$ cat config.mk
export PLATFORM = ihp-sg13g2
export DESIGN_NAME = issue_decode_stage_flat
export DESIGN_NICKNAME = d
export VERILOG_FILES = /design/src/rtl/issue_decode_if.sv /design/src/rtl/issue_decode_stage.sv /design/src/flat_wrapper.sv
export SDC_FILE = /design/constraint.sdc
export NUM_CORES = 1
export LEC_CHECK = 0
export ABC_CLOCK_PERIOD_IN_PS = 1500
export BUFFER_PORTS_ARGS = -buffer_cell sg13g2_buf_4
export CAP_MARGIN = 0
export CORE_ASPECT_RATIO = 1.75
export CORE_UTILIZATION = 41
export DETAILED_ROUTE_END_ITERATION = 8
export GPL_ROUTABILITY_DRIVEN = 0
export PLACE_DENSITY = 0.75
export SYNTH_ARGS = -nofsm -noshare
export SYNTH_HDL_FRONTEND = slang
export SYNTH_SLANG_ARGS = --single-unit
$ cat constraint.sdc
create_clock -name clk -period 1.5 [get_ports clk]
set_input_delay 0 -clock clk [delete_from_list [all_inputs] [get_ports clk]]
set_output_delay 0 -clock clk [all_outputs]
set_load 0.02 [all_outputs]
$ cat src/rtl/issue_decode_if.sv
// Handshake and data bundle between the fetch buffer, the issue decode stage
// and the register-read/issue stage.
//   in_valid/in_ready/in_instr : fetch bundle offered to the decoder
//   out_valid/out_ready        : issue group handshake
//   out_lane_valid             : lanes present in the current group
//   out_ctrl                   : 12-bit control word per lane
//   out_instr                  : raw instruction per lane
//   out_illegal/out_jump       : per-lane decode flags
// master = producer/consumer side (fetch + issue), slave = decode stage.
interface issue_decode_if #(
    parameter int ISSUE_W = 2
);
    logic                    in_valid;
    logic                    in_ready;
    logic [32*ISSUE_W-1:0]   in_instr;
    logic                    out_valid;
    logic                    out_ready;
    logic [ISSUE_W-1:0]      out_lane_valid;
    logic [12*ISSUE_W-1:0]   out_ctrl;
    logic [32*ISSUE_W-1:0]   out_instr;
    logic [ISSUE_W-1:0]      out_illegal;
    logic [ISSUE_W-1:0]      out_jump;

    modport master (
        output in_valid, in_instr, out_ready,
        input  in_ready, out_valid, out_lane_valid, out_ctrl, out_instr,
               out_illegal, out_jump
    );

    modport slave (
        input  in_valid, in_instr, out_ready,
        output in_ready, out_valid, out_lane_valid, out_ctrl, out_instr,
               out_illegal, out_jump
    );
endinterface

$ cat src/rtl/issue_decode_stage.sv
// ISSUE_W-lane control decoder. Latches a fetch bundle, decodes every lane
// into {RegWrite,MemtoReg,MemWrite,ALUSrc,RegDst,Branch,BranchN,SignExt,
// ALUControl[3:0]} and issues the bundle as in-order groups, splitting on
// intra-group RAW hazards, memory-port budget and after branch/jump/illegal.
// Ports:
//   clk   : clock
//   reset : synchronous active-high reset
//   bus   : issue_decode_if.slave (input bundle handshake, registered
//           issue group output)
// Optional feature: define ISSUE_DECODE_JUMP_EN to decode opcode 0x02 (j);
// otherwise j is illegal and out_jump is tied to zero.
module issue_decode_stage #(
    parameter int ISSUE_W   = 2,
    parameter int MEM_PORTS = 1
) (
    input  logic           clk,
    input  logic           reset,
    issue_decode_if.slave  bus
);
    localparam logic [2:0] MEM_LIM = 3'(MEM_PORTS);

    typedef struct packed {
        logic [11:0] ctrl;
        logic        illegal;
        logic        jump;
        logic        term;    // ends the group it joins
        logic        mem;
        logic        wr;      // RegWrite with a non-zero destination
        logic        use_rt;
        logic [4:0]  dest;
        logic [4:0]  rs;
        logic [4:0]  rt;
    } dec_t;

    logic [32*ISSUE_W-1:0] b_q;
    logic [ISSUE_W-1:0]    pend_q;
    logic                  vld_q;
    logic [ISSUE_W-1:0]    lane_q, lane_d;
    logic [12*ISSUE_W-1:0] ctrl_q, ctrl_d;
    logic [32*ISSUE_W-1:0] instr_q, instr_d;
    logic [ISSUE_W-1:0]    ill_q, ill_d;

    dec_t                  dec [ISSUE_W];
    logic                  adv;
    logic                  in_rdy;

    // Per-lane decode from the bundle register
    always_comb begin
        for (int unsigned i = 0; i < ISSUE_W; i++) begin
            dec[i]    = '0;
            dec[i].rs = b_q[32*i+21 +: 5];
            dec[i].rt = b_q[32*i+16 +: 5];
            case (b_q[32*i+26 +: 6])
                6'h00: begin
                    dec[i].use_rt = 1'b1;
                    dec[i].ctrl   = 12'h880;
                    case (b_q[32*i +: 6])
                        6'h20: dec[i].ctrl[3:0] = 4'b0000;
                        6'h21: dec[i].ctrl[3:0] = 4'b0001;
                        6'h22: dec[i].ctrl[3:0] = 4'b0010;
                        6'h23: dec[i].ctrl[3:0] = 4'b0011;
                        6'h24: dec[i].ctrl[3:0] = 4'b0100;
                        6'h25: dec[i].ctrl[3:0] = 4'b0101;
                        6'h26: dec[i].ctrl[3:0] = 4'b0110;
                        6'h27: dec[i].ctrl[3:0] = 4'b0111;
                        6'h2A: dec[i].ctrl[3:0] = 4'b1100;
                        6'h2B: dec[i].ctrl[3:0] = 4'b1101;
                        default: begin
                            dec[i].ctrl    = '0;
                            dec[i].illegal = 1'b1;
                        end
                    endcase
                end
                6'h23: begin dec[i].ctrl = 12'hD10; dec[i].mem = 1'b1; end
                6'h2B: begin
                    dec[i].ctrl   = 12'h310;
                    dec[i].mem    = 1'b1;
                    dec[i].use_rt = 1'b1;
                end
                6'h04: begin dec[i].ctrl = 12'h053; dec[i].term = 1'b1; dec[i].use_rt = 1'b1; end
                6'h05: begin dec[i].ctrl = 12'h033; dec[i].term = 1'b1; dec[i].use_rt = 1'b1; end
                6'h08: dec[i].ctrl = 12'h910;
                6'h09: dec[i].ctrl = 12'h901;
                6'h0C: dec[i].ctrl = 12'h904;
                6'h0D: dec[i].ctrl = 12'h905;
                6'h0E: dec[i].ctrl = 12'h906;
`ifdef ISSUE_DECODE_JUMP_EN
                6'h02: dec[i].jump = 1'b1;
`endif
                default: dec[i].illegal = 1'b1;
            endcase
            if (dec[i].illegal || dec[i].jump)
                dec[i].term = 1'b1;
            dec[i].dest = dec[i].ctrl[7] ? b_q[32*i+11 +: 5] : b_q[32*i+16 +: 5];
            dec[i].wr   = dec[i].ctrl[11] && (dec[i].dest != 5'd0);
        end
    end

    // Group formation: grow upward from the lowest pending lane until a
    // hazard, the memory budget or a terminating lane stops it.
    logic [ISSUE_W-1:0] grp;
    always_comb begin
        logic       started;
        logic       stop;
        logic       raw;
        logic [2:0] memcnt;
        grp     = '0;
        started = 1'b0;
        stop    = 1'b0;
        memcnt  = '0;
        for (int unsigned i = 0; i < ISSUE_W; i++) begin
            raw = 1'b0;
            for (int unsigned j = 0; j < i; j++) begin
                if (grp[j] && dec[j].wr &&
                    ((dec[j].dest == dec[i].rs) ||
                     (dec[i].use_rt && (dec[j].dest == dec[i].rt))))
                    raw = 1'b1;
            end
            if (!stop) begin
                if (pend_q[i]) begin
                    if (!started || (!raw && ((memcnt + 3'(dec[i].mem)) <= MEM_LIM))) begin
                        grp[i]  = 1'b1;
                        started = 1'b1;
                        memcnt  = memcnt + 3'(dec[i].mem);
                        stop    = dec[i].term;
                    end else begin
                        stop = 1'b1;
                    end
                end else if (started) begin
                    stop = 1'b1;
                end
            end
        end
    end

    // Lanes outside the group are zeroed in the output register
    always_comb begin
        lane_d  = grp;
        ctrl_d  = '0;
        instr_d = '0;
        ill_d   = '0;
        for (int unsigned i = 0; i < ISSUE_W; i++) begin
            if (grp[i]) begin
                ctrl_d[12*i +: 12]  = dec[i].ctrl;
                instr_d[32*i +: 32] = b_q[32*i +: 32];
                ill_d[i]            = dec[i].illegal;
            end
        end
    end

    assign adv    = !vld_q || bus.out_ready;
    assign in_rdy = (pend_q == '0) || (adv && (grp == pend_q));

    always_ff @(posedge clk) begin
        if (bus.in_valid && in_rdy)
            b_q <= bus.in_instr;
    end

    always_ff @(posedge clk) begin
        if (reset) begin
            pend_q  <= '0;
            vld_q   <= 1'b0;
            lane_q  <= '0;
            ctrl_q  <= '0;
            instr_q <= '0;
            ill_q   <= '0;
        end else begin
            if (adv) begin
                if (pend_q != '0) begin
                    vld_q   <= 1'b1;
                    lane_q  <= lane_d;
                    ctrl_q  <= ctrl_d;
                    instr_q <= instr_d;
                    ill_q   <= ill_d;
                end else begin
                    vld_q <= 1'b0;
                end
            end
            // A new bundle may overwrite the mask as its predecessor's last group issues
            if (bus.in_valid && in_rdy)
                pend_q <= '1;
            else if (adv && (pend_q != '0))
                pend_q <= pend_q & ~grp;
        end
    end

`ifdef ISSUE_DECODE_JUMP_EN
    logic [ISSUE_W-1:0] jmp_q, jmp_d;
    always_comb begin
        jmp_d = '0;
        for (int unsigned i = 0; i < ISSUE_W; i++)
            jmp_d[i] = grp[i] && dec[i].jump;
    end
    always_ff @(posedge clk) begin
        if (reset)
            jmp_q <= '0;
        else if (adv && (pend_q != '0))
            jmp_q <= jmp_d;
    end
    assign bus.out_jump = jmp_q;
`else
    assign bus.out_jump = '0;
`endif

    assign bus.in_ready       = in_rdy;
    assign bus.out_valid      = vld_q;
    assign bus.out_lane_valid = lane_q;
    assign bus.out_ctrl       = ctrl_q;
    assign bus.out_instr      = instr_q;
    assign bus.out_illegal    = ill_q;
endmodule
$ cat src/flat_wrapper.sv
// flat-port wrapper written by rule: the top's interface ports become plain ports
module issue_decode_stage_flat 
#(
    parameter int ISSUE_W   = 2,
    parameter int MEM_PORTS = 1
)
  (clk, reset, bus_in_valid, bus_in_instr, bus_out_ready, bus_in_ready, bus_out_valid, bus_out_lane_valid, bus_out_ctrl, bus_out_instr, bus_out_illegal, bus_out_jump);
  issue_decode_if #(.ISSUE_W(ISSUE_W)) bus_i ();
  input  logic clk;
  input  logic reset;
  input wire logic [$bits(bus_i.in_valid)-1:0] bus_in_valid;
  input wire logic [$bits(bus_i.in_instr)-1:0] bus_in_instr;
  input wire logic [$bits(bus_i.out_ready)-1:0] bus_out_ready;
  output wire logic [$bits(bus_i.in_ready)-1:0] bus_in_ready;
  output wire logic [$bits(bus_i.out_valid)-1:0] bus_out_valid;
  output wire logic [$bits(bus_i.out_lane_valid)-1:0] bus_out_lane_valid;
  output wire logic [$bits(bus_i.out_ctrl)-1:0] bus_out_ctrl;
  output wire logic [$bits(bus_i.out_instr)-1:0] bus_out_instr;
  output wire logic [$bits(bus_i.out_illegal)-1:0] bus_out_illegal;
  output wire logic [$bits(bus_i.out_jump)-1:0] bus_out_jump;
  assign bus_i.in_valid = bus_in_valid;
  assign bus_i.in_instr = bus_in_instr;
  assign bus_i.out_ready = bus_out_ready;
  assign bus_in_ready = bus_i.in_ready;
  assign bus_out_valid = bus_i.out_valid;
  assign bus_out_lane_valid = bus_i.out_lane_valid;
  assign bus_out_ctrl = bus_i.out_ctrl;
  assign bus_out_instr = bus_i.out_instr;
  assign bus_out_illegal = bus_i.out_illegal;
  assign bus_out_jump = bus_i.out_jump;
  issue_decode_stage #(.ISSUE_W(ISSUE_W), .MEM_PORTS(MEM_PORTS)) u_core (.clk(clk), .reset(reset), .bus(bus_i));
endmodule
Word-level counts from Yosys, hierarchy flattened
Index checks and enable logic that the tools add are counted.

Add/subtract/negate cells: 1. $lt $le $gt $ge: 1. Equality and inequality tests: 41. Mux-type cells: 32. Bitwise logic cells: 2. Reduce and logical (&&, ||, !) cells: 30.

Operators by type and width (number): $pmux W12 S10 (2); $eq A6 B6 Y1 const B (24); $pmux W4 S9 (2); $mux W32 (2); $eq A6 B4 Y1 const B (10); $eq A6 B3 Y1 const B (4); $mux W12 (2); $reduce_or A10 Y1 (2); $reduce_or A9 Y1 (2); $mux W1 (17); $mux W8 (2); $logic_not A6 Y1 (2); $eq A5 B5 Y1 (2); $logic_and A1 B1 Y1 (8); $reduce_or A2 Y1 (3); $mux W5 (1); $reduce_bool A5 Y1 (1); $logic_or A1 B1 Y1 (4); $mux W2 (2); $pmux W1 S2 (2); $reduce_bool A2 Y1 (2); $reduce_or A4 Y1 (1); $le A3 B1 Y1 const B (1); $logic_not A1 Y1 (3); 6 further kinds (6).

Register bits after elaboration: 159. Input port bits: 68. Output and inout port bits: 96. Word-level logic and storage cells: 114.

Logic depth before layout (Yosys ltp)
Gate-level depths: netlist (run 1).

Depth after elaboration: 21. Gate-level depth with buffers: 11.

Worst setup path before layout (run 1)
No wires, ideal clock.

Kind: flip-flop to flip-flop. From: reg u_core.b_q[30]. To: reg u_core.ctrl_q[17], in the netlist u_core.bus.out_ctrl[17]. Setup time: 129 ps. Data arrival time: 1429 ps. Setup slack: -58 ps. Stages on the path, launching flop included: 11. Buffers on the path: 3. Period minus slack after synthesis: 1558 ps. Path through: dfrbpq_1 -> buf_8 -> or3_1 -> nor4_2 -> a221oi_1 -> o21ai_1 -> and2_1 -> nand4_1 -> buf_4 -> buf_8 -> o21ai_1.

Word-level cells in the longest chain between the ends: 15. Elaborated cells on any way between the ends: 39.

RTL lines: start: declaration (RTL line issue_decode_stage.sv:35) `logic [32*ISSUE_W-1:0] b_q;`; start signal: assignment (RTL line issue_decode_stage.sv:156) `b_q <= bus.in_instr;`; $eq A6 B4 Y1, or another cell as far along (RTL line issue_decode_stage.sv:53) `case (b_q[32*i+26 +: 6])`; $pmux W12 S10 (RTL line issue_decode_stage.sv:53); $mux W5 (RTL line issue_decode_stage.sv:94) `dec[i].dest = dec[i].ctrl[7] ? b_q[32*i+11 +: 5] : b_q[32*i+16 +: 5];`; $eq A5 B5 Y1 / $reduce_bool A5 Y1 (equally long branches) (RTL line issue_decode_stage.sv:116, issue_decode_stage.sv:95); $logic_and A1 B1 Y1, on equally long branches (RTL line issue_decode_stage.sv:116, issue_decode_stage.sv:95); $logic_or A1 B1 Y1 / $logic_and A1 B1 Y1 (equally long branches) (RTL line issue_decode_stage.sv:115, issue_decode_stage.sv:114); $logic_and A1 B1 Y1 (RTL line issue_decode_stage.sv:114) `if (grp[j] && dec[j].wr &&`; $mux W1 (RTL line issue_decode_stage.sv:114); $logic_not A1 Y1 (RTL line issue_decode_stage.sv:121) `if (!started || (!raw && ((memcnt + 3'(dec[i].mem)) <= MEM_LIM))) begin`; $logic_and A1 B1 Y1 (RTL line issue_decode_stage.sv:121); $logic_or A1 B1 Y1 (RTL line issue_decode_stage.sv:121); $mux W1 (RTL line issue_decode_stage.sv:121); $mux W1 (RTL line issue_decode_stage.sv:120) `if (pend_q[i]) begin`; $mux W1 (*) (RTL line issue_decode_stage.sv:119) `if (!stop) begin`; $mux W12 (*) (RTL line issue_decode_stage.sv:143) `if (grp[i]) begin`; end signal: assignment (RTL line issue_decode_stage.sv:172) `ctrl_q <= ctrl_d;`; end: declaration (RTL line issue_decode_stage.sv:39) `logic [12*ISSUE_W-1:0] ctrl_q, ctrl_d;`.

Every way passes the cells marked *; elsewhere a longest branch is shown, timed or not. A chain may end at the register's enable or synchronous reset.

Final worst setup path (run 1)
From: reg u_core.b_q[27]. To: out bus_in_ready.

Word-level cells in the longest chain between the ends: 17. Elaborated cells on any way between the ends: 41.

RTL lines: $eq A6 B4 Y1, or another cell as far along (RTL line issue_decode_stage.sv:53); $pmux W12 S10 (RTL line issue_decode_stage.sv:53); $mux W5 (RTL line issue_decode_stage.sv:94); $eq A5 B5 Y1 / $reduce_bool A5 Y1 (equally long branches) (RTL line issue_decode_stage.sv:116, issue_decode_stage.sv:95); $logic_and A1 B1 Y1, on equally long branches (RTL line issue_decode_stage.sv:116, issue_decode_stage.sv:95); $logic_or A1 B1 Y1 / $logic_and A1 B1 Y1 (equally long branches) (RTL line issue_decode_stage.sv:115, issue_decode_stage.sv:114); $logic_and A1 B1 Y1 (RTL line issue_decode_stage.sv:114); $mux W1 (RTL line issue_decode_stage.sv:114); $logic_not A1 Y1 (RTL line issue_decode_stage.sv:121); $logic_and A1 B1 Y1 (RTL line issue_decode_stage.sv:121); $logic_or A1 B1 Y1 (RTL line issue_decode_stage.sv:121); $mux W1 (RTL line issue_decode_stage.sv:121); $mux W1 (RTL line issue_decode_stage.sv:120); $mux W1 (*) (RTL line issue_decode_stage.sv:119); $eq A2 B2 Y1 (*) (RTL line issue_decode_stage.sv:152) `assign in_rdy = (pend_q == '0) || (adv && (grp == pend_q));`; $logic_and A1 B1 Y1 (*) (RTL line issue_decode_stage.sv:152); $logic_or A1 B1 Y1 (*) (RTL line issue_decode_stage.sv:152); end: declaration (RTL line flat_wrapper.sv:14) `output wire logic [$bits(bus_i.in_ready)-1:0] bus_in_ready;`.

Marks and branches as above.

==> impl_results.md, run 1 <==
- Status: finished, violations left
- Failing checks: fanout limit, setup timing
- Num Clock Sinks: 159
- Vias: 11190
- Initial Utilization: about two fifths
- Vias in the first global route: 10540
- Syn avg cell area: roughly 14 um^2
- Initial antenna violation count: 0
- Maximum vdd drop: around 12 mV
- Detailed Routing Iterations Pass 1: 5
- Die width: 193.4 um
- Detailed-route wire length per cell: 26.15 um
- Worst EP arrival: between 1500 and 2000 ps
- Io pins: 164
- Die area: just over 0.06 mm^2
- GRT overflow: 0
- Worst path cell trace: or3_1 > nor4_2 > buf_2 > nand4_1 > o21ai_1 > buf_2 > and4_2 > buf_8 > o21ai_1 > and2_2 > buf_4
- First-pass GRT wire length: 73.73 mm
- CTS Buffer Depth: 3
- Synth cell count leaders: 159 x dfrbpq_1, 126 x nand2_1, 125 x nand4_1
- Clock-pin slew on the worst setup and hold paths: 30 ps
- Nets@finish: 1952
- Area Growth Syn to Fin: 54.17%
- RSZ-0062 raised after global routing: yes
- Routed wire length: 49.24 mm
- Ant. Diodes: 0
- Worst slew margin: 89.40%
- ANT nets after route: 0
- Yosys warns: 1
- Yosys reg bits: about 160
- Max incr delay on CP: approximately 200 ps
- DP Cell Count: 1723
- Synth top area cells: dfrbpq_1 43%, nand4_1 7.6%, o21ai_1 6.1%
- Number of remaining DRC errors: 0
- Share of cells above drive strength 1: between 20% and 30%
- Kind of end point of the critical path: primary output
- Final period util: 123.0%
- Clock Skews: 18.21 ps
- Mapped cell area: 0.01800 mm^2
- Clock latency on the worst-skew pair: 390 ps
- Pin count of the biggest net entering global routing: 17
- Yosys cell types: 34
- Layout Cells excl Fill: 1883
- CTS HTree Levels: 5
- Final core utilization: 64.58%
- Leakage: 1210 nW
- Fin worst setup slack: -345.0 ps
- Maxcap violations: 0
- Pins over their fanout limit: 1
- DP Wirelength: approximately 37 mm
- Most frequent cell after synthesis: dfrbpq_1
- I/O Buffers: 161
- Die Ht: 312.2 um
- DR iter-0 viols: 834
- Req. time, crit path: 1500 ps
- TritonCTS clock tree: done
- Finished Cell Area: 0.02775 mm^2
- Fin. Hold Viols: 0
- CP Max Fanout: 4
- Root buffer cell: buf_8
- Core footprint: between 0.04 and 0.05 mm^2
- F_max: 0.5420 GHz
- Synth top area share: 43.27%
- Vias/cell: slightly below 6
- # setup viols final: ~110
- GRT Overall Usage: 10.53%
- Max Transition Viols Final: 0
- Yosys top cell by area: dfrbpq_1
- Slowest-stage cell, CP: and4_2
- Fin crit period: 1845 ps
- Worst hold path class: in -> reg
- Setup crit start kind: flop
- WS Path Type: reg -> out
- Worst-margin pin slew: around 270 ps
- Dpl cell area: between 0.02 and 0.025 mm^2
- Synth Flop Type: dfrbpq_1
- Tapcells: 0
- Power Density: a little under 500 mW/mm^2
- Fin Setup TNS: -22960 ps
- Register area share after synthesis: 43.27%
- Site row count: a little over 70
- Num CTS Buffers: 49
- Post-Synthesis Cells: 1265
==> sequential cells by signal, indices dropped and copies added (netlist names) <==
register	cells
u_core.b_q	64
u_core.bus.out_ctrl	24
u_core.bus.out_illegal	2
u_core.bus.out_instr	64
u_core.bus.out_lane_valid	2
u_core.bus.out_valid	1
u_core.pend_q	2
==> placed cells by master (no fill, tap or decap), types with 83 or more instances in the layout <==
cell type,Yosys,layout
and2_1,121,119
buf_1,88,178
buf_4,7,170
o21ai_1,122,122
nand2b_1,83,83
nand4_1,125,125
tiehi,1,159
buf_8,8,86
dfrbpq_1,159,158
nand2_1,126,124
==> worst max-delay path, delay by kind of cell, from the launching register on <==
family          cells  cell delay, ps
simple gates        5             720
buf+inv             4             410
flops               1             170
compound gates      2             170
==> where the power goes <==
group / internal [mW] / switching, mW / total (mW)
logic: 1.17 / 1.14 / 2.31
registers: 6.17 / 0.216 / 6.39
clock network: 3.17 / 1.48 / 4.65
total: 10.5 / 2.84 / 13.3
==> per-layer routing <==
layer	track usage, %	share of wire (%)	wire length, um	up-vias
Metal3	13.57	37	18010	560
Metal2	29.18	55	27090	5069
Metal4	0.8317	8.4	4128	6
Metal1	-	-	-	5553
Metal5	0	0.012	6	-
==> area by class of cell <==
type | count | area [um^2]
Fill cell | 2098 | 15220
Multi-Input combinational cell | 921 | 8898
Timing Repair Buffer | 543 | 8119
Sequential cell | 159 | 7791
Clock buffer | 49 | 1504
Tie cell | 161 | 1168
Inverter | 49 | 268.5
Clock inverter | 1 | 5.443
==> cell families after synthesis <==
kind of cell           count (synthesis)  share of synthesized area (%)
flip-flops                           159                          43.27
multiplexers                          31                          3.124
XOR/XNOR                              11                         0.8869
AND/OR/NAND/NOR                      676                          33.77
AO/OA/AOI/OAI                        203                          10.65
buffers and inverters                183                          8.214
other                                  2                        0.08063
==> path summary, 6_finish.rpt <==
kind / endpoint / depth (start not counted) / slack, ps / startpoint
worst max register to register: u_core.bus.out_instr[53] / 12 / -310 / u_core.b_q[27]
worst max-delay path: bus_in_ready / 11 / -350 / u_core.b_q[27]
worst min-delay path: u_core.pend_q[0] / 6 / 70 / bus_out_ready
worst min register to register: u_core.bus.out_ctrl[23] / 2 / 280 / u_core.bus.out_ctrl[23]
==> timing repair <==
item	CTS	global route
hold buffers	66	0
endpoints found under the hold margin	66	0
endpoints found under the setup margin	113	113
cloned	0	0
pin swaps	75	53
resized for setup	123	86
setup buffers	31	25
==> per-stage QoR <==
stage | setup WS, ps | power, mW | hold slack, ps
final | -345.0 | 13.35 | 67.81
after global routing | -487.7 | 13.82 | 68.75
after CTS | -351.2 | 13.25 | 37.56
after detailed placement | -251.7 | 8.297 | 248.8
after global placement | -154.3 | 8.240 | 246.9
after floorplan | -57.51 | 7.518 | 158.0
(Power assumes the default switching activity.)
==> inputs of run 2 (changes only) <==
--- a/config.mk
+++ b/config.mk
@@ -13,6 +13,7 @@
 export DETAILED_ROUTE_END_ITERATION = 8
 export GPL_ROUTABILITY_DRIVEN = 0
 export PLACE_DENSITY = 0.75
+export REMOVE_ABC_BUFFERS = 1
 export SYNTH_ARGS = -nofsm -noshare
 export SYNTH_HDL_FRONTEND = slang
 export SYNTH_SLANG_ARGS = --single-unit
==> run 2 against run 1 <==
Effect of this change: maximum frequency down 6.3%; the flow still finishes with violations (fanout limit, setup timing); sequential power barely moved; sequential share of layout area grew 1.3 points; first-iteration DRC count is 18% lower; wire length down 5.8%; non-clock buffer count rose by 6; worst setup slack worse by 120 ps; via count down 2.7%; critical path type is now reg -> reg; cell area fell by 4.4%; count of clock-buffer cells in the layout is the same; clock skew decreased by 5.1 ps; register-to-register slack got worse by 160 ps.
==> impl_results.md, run 2 (synthesized netlist as in run 1, its figures left out) <==
- Status: finished, violations left
- Failing checks: fanout limit, setup timing
- Psw: 2.773 mW (-2.2%)
- Routed wire length: 46.40 mm (-5.8%)
- Share of cells above drive strength 1: 19.53% (-0.86 points)
- F_max: 0.5079 GHz (-6.3%)
- Worst EP arrival: 2230 ps (+380 ps)
- Ant. Diodes: 0 (unchanged)
- Fin worst setup slack: -469.0 ps (-124.0 ps)
- Clock-pin slew on the worst setup and hold paths: 30 ps (about the same)
- Clk pwr share: 35.5% (+0.7 points)
- Vias/cell: 5.764 (-3.0%)
- Area Growth Syn to Fin: 47.41%
- DR iter-0 viols: 684 (-18%)
- Final period util: 131.3% (+8.3 points)
- Req. time, crit path: 1760 ps (+260 ps)
- Sw frac: 21.11% (-0.14 points)
- Fillers: 2201 (+4.9%)
- DP Wirelength: 35.50 mm (-3.2%)
- Routed length on Metal4: 2.958 mm (-28%)
- Die Ht: 312.2 um (unchanged)
- Clock latency on the worst-skew pair: 380 ps (about the same)
- Worst path cell trace: or3_1 > buf_1 > buf_1 > buf_1 > buf_1 > buf_1 > buf_1 > buf_1 > buf_1 > buf_1 > buf_1 > buf_1 > buf_1 > buf_1 > buf_1 > buf_1 > buf_1 > buf_1 > buf_1 > nor3_2 > a22oi_1 > nor2_1
- Kind of end point of the critical path: flop
- Vias in the first global route: 10730 (+1.8%)
- Clock Skews: 13.09 ps (-5.121 ps)
- Worst hold path class: in -> reg
- Power Density: 495.0 mW/mm^2 (+2.9%)
- Max Transition Viols Final: 0 (unchanged)
- Num Clock Sinks: 159 (unchanged)
- Final core utilization: 61.74% (-2.8 points)
- CTS Buffer Depth: 3 (unchanged)
- Core footprint: 0.04298 mm^2 (unchanged)
- Max incr delay on CP: 180 ps (-20 ps)
- Io pins: 164 (unchanged)
- CP Max Fanout: 2 (-2)
- Num CTS Buffers: 49 (unchanged)
- RSZ-0062 raised after global routing: yes
- Seq pwr share: 48.5% (+0.6 points)
- Initial antenna violation count: 0 (unchanged)
- Layout Cells excl Fill: 1889 (+0.32%)
- Pin count of the biggest net entering global routing: 17 (unchanged)
- Die width: 193.4 um (unchanged)
- Fin crit period: 1969 ps (+124.0 ps)
- Most frequent cells in the layout: 185 x buf_4, 185 x buf_1, 159 x tiehi, 158 x dfrbpq_1
- GRT Overall Usage: 10.19% (-0.34 points)
- Fin. Hold Viols: 0 (unchanged)
- Sum of routed wire segments on Metal2: 25.47 mm (-6.0%)
- Initial Utilization: 41.89% (unchanged)
- Metal3 WL: 17.91 mm (-0.57%)
- CP bufs+invs: 18 (+14)
- Maxcap violations: 0 (unchanged)
- Root buffer cell: buf_8
- DP Cell Count: 1726 (+0.17%)
- Detailed-route wire length per cell: 24.56 um (-6.1%)
- # setup viols final: 114 (+0.88%)
- Worst-margin pin slew: 236.1 ps (-29.71 ps)
- ANT nets after route: 0 (unchanged)
- Site row count: 72 (unchanged)
- Power Internal: 10.36 mW (-1.4%)
- I/O Buffers: 161 (unchanged)
- Tapcells: 0 (unchanged)
- CP dominant cell by count: buf_1
- Worst slew margin: 90.58% (+1.2 points)
- First-pass GRT wire length: 71.88 mm (-2.5%)
- Setup crit start kind: flop
- Nets@finish: 1958 (+0.31%)
- Slowest-stage cell, CP: dfrbpq_1
- CTS HTree Levels: 5 (unchanged)
- Pins over their fanout limit: 1 (unchanged)
- Combinational share of power: 15.9% (-1.4 points)
- Total chip power: 13.13 mW (-1.6%)
- TritonCTS clock tree: done
- Die area: 0.06038 mm^2 (unchanged)
- Number of remaining DRC errors: 0 (unchanged)
- Fin Setup TNS: -25820 ps (-2857 ps)
- Leakage: 1248 nW (+3.1%)
- Maximum vdd drop: 11.29 mV (-7.7%)
- Vias: 10890 (-2.7%)
- Detailed Routing Iterations Pass 1: 5 (unchanged)
- GRT overflow: 0 (unchanged)
- Setup WS pre-CTS: -426.5 ps (-174.8 ps)
- CP delay by family, top: buffers and inverters
- WS Path Type: reg -> reg
## run 2: changes by cell type in the layout (fill, tap and decap cells not counted), sizes merged
cell,change
buf,+6
## run 2: worst register-to-register path: stages, from the launching register on
cell,delay (ps)
dfrbpq_1,180
or3_1,170
buf_1,70
buf_1,60
buf_1,60
buf_1,60
buf_1,80
buf_1,80
buf_1,70
buf_1,60
buf_1,60
buf_1,70
buf_1,70
buf_1,80
buf_1,80
buf_1,60
buf_1,70
buf_1,70
buf_1,80
buf_1,80
nor3_2,90
a22oi_1,80
nor2_1,60
## run 2: routing by layer
metal	GRT usage (%)	part of all wire, %	up-vias
Metal2	27.33	55	4881
Metal1	-	-	5566
Metal4	0.6398	6.4	16
Metal3	14.01	39	425
Metal5	0	0.11	-
## run 2: timing repair
| item | 4_1_cts | 5_1_grt |
|---|---|---|
| pin swaps | 30 | 32 |
| hold endpoints to repair | 77 | 0 |
| endpoints found under the setup margin | 113 | 115 |
| hold buffers | 66 | 0 |
| setup buffers | 24 | 25 |
| gates resized for setup | 60 | 32 |
## run 2: power by group through the flow
stage	sequential [mW]	clock [mW]	combinational, mW
floorplan	6.48	0	0.973
global placement	6.41	0	1.82
detailed placement	6.42	0	1.86
CTS	6.38	4.69	2.03
global route	6.41	4.90	2.29
finish	6.38	4.67	2.09
## run 2: worst paths after layout
kind	cells past startpoint	to	startpoint	slack, ps
worst max-delay path	22	u_core.bus.out_ctrl[0]	u_core.b_q[27]	-470
worst min-delay path	4	u_core.b_q[13]	bus_in_valid	40
worst max register to register	22	u_core.bus.out_ctrl[0]	u_core.b_q[27]	-470
worst min register to register	2	u_core.bus.out_ctrl[13]	u_core.bus.out_ctrl[13]	280
## run 2: stage by stage
step	hold WS, ps	instance area (um^2)
4_1_cts	17.67	26190
3_3_place_gp	185.1	22990
6_report	38.17	26540
2_1_floorplan	52.72	17950
3_5_place_dp	189.0	23010
5_1_grt	49.21	26540
## run 2: area by class of cell
type	instances	area (um^2)	share of cell area [%]
tie	161	1168	4.403
inverter	49	268.5	1.012
clock inverter	1	5.443	0.02051
multi-input combinational	921	8827	33.26
timing repair buffer	549	6973	26.28
clock buffer	49	1504	5.668
sequential	159	7791	29.36
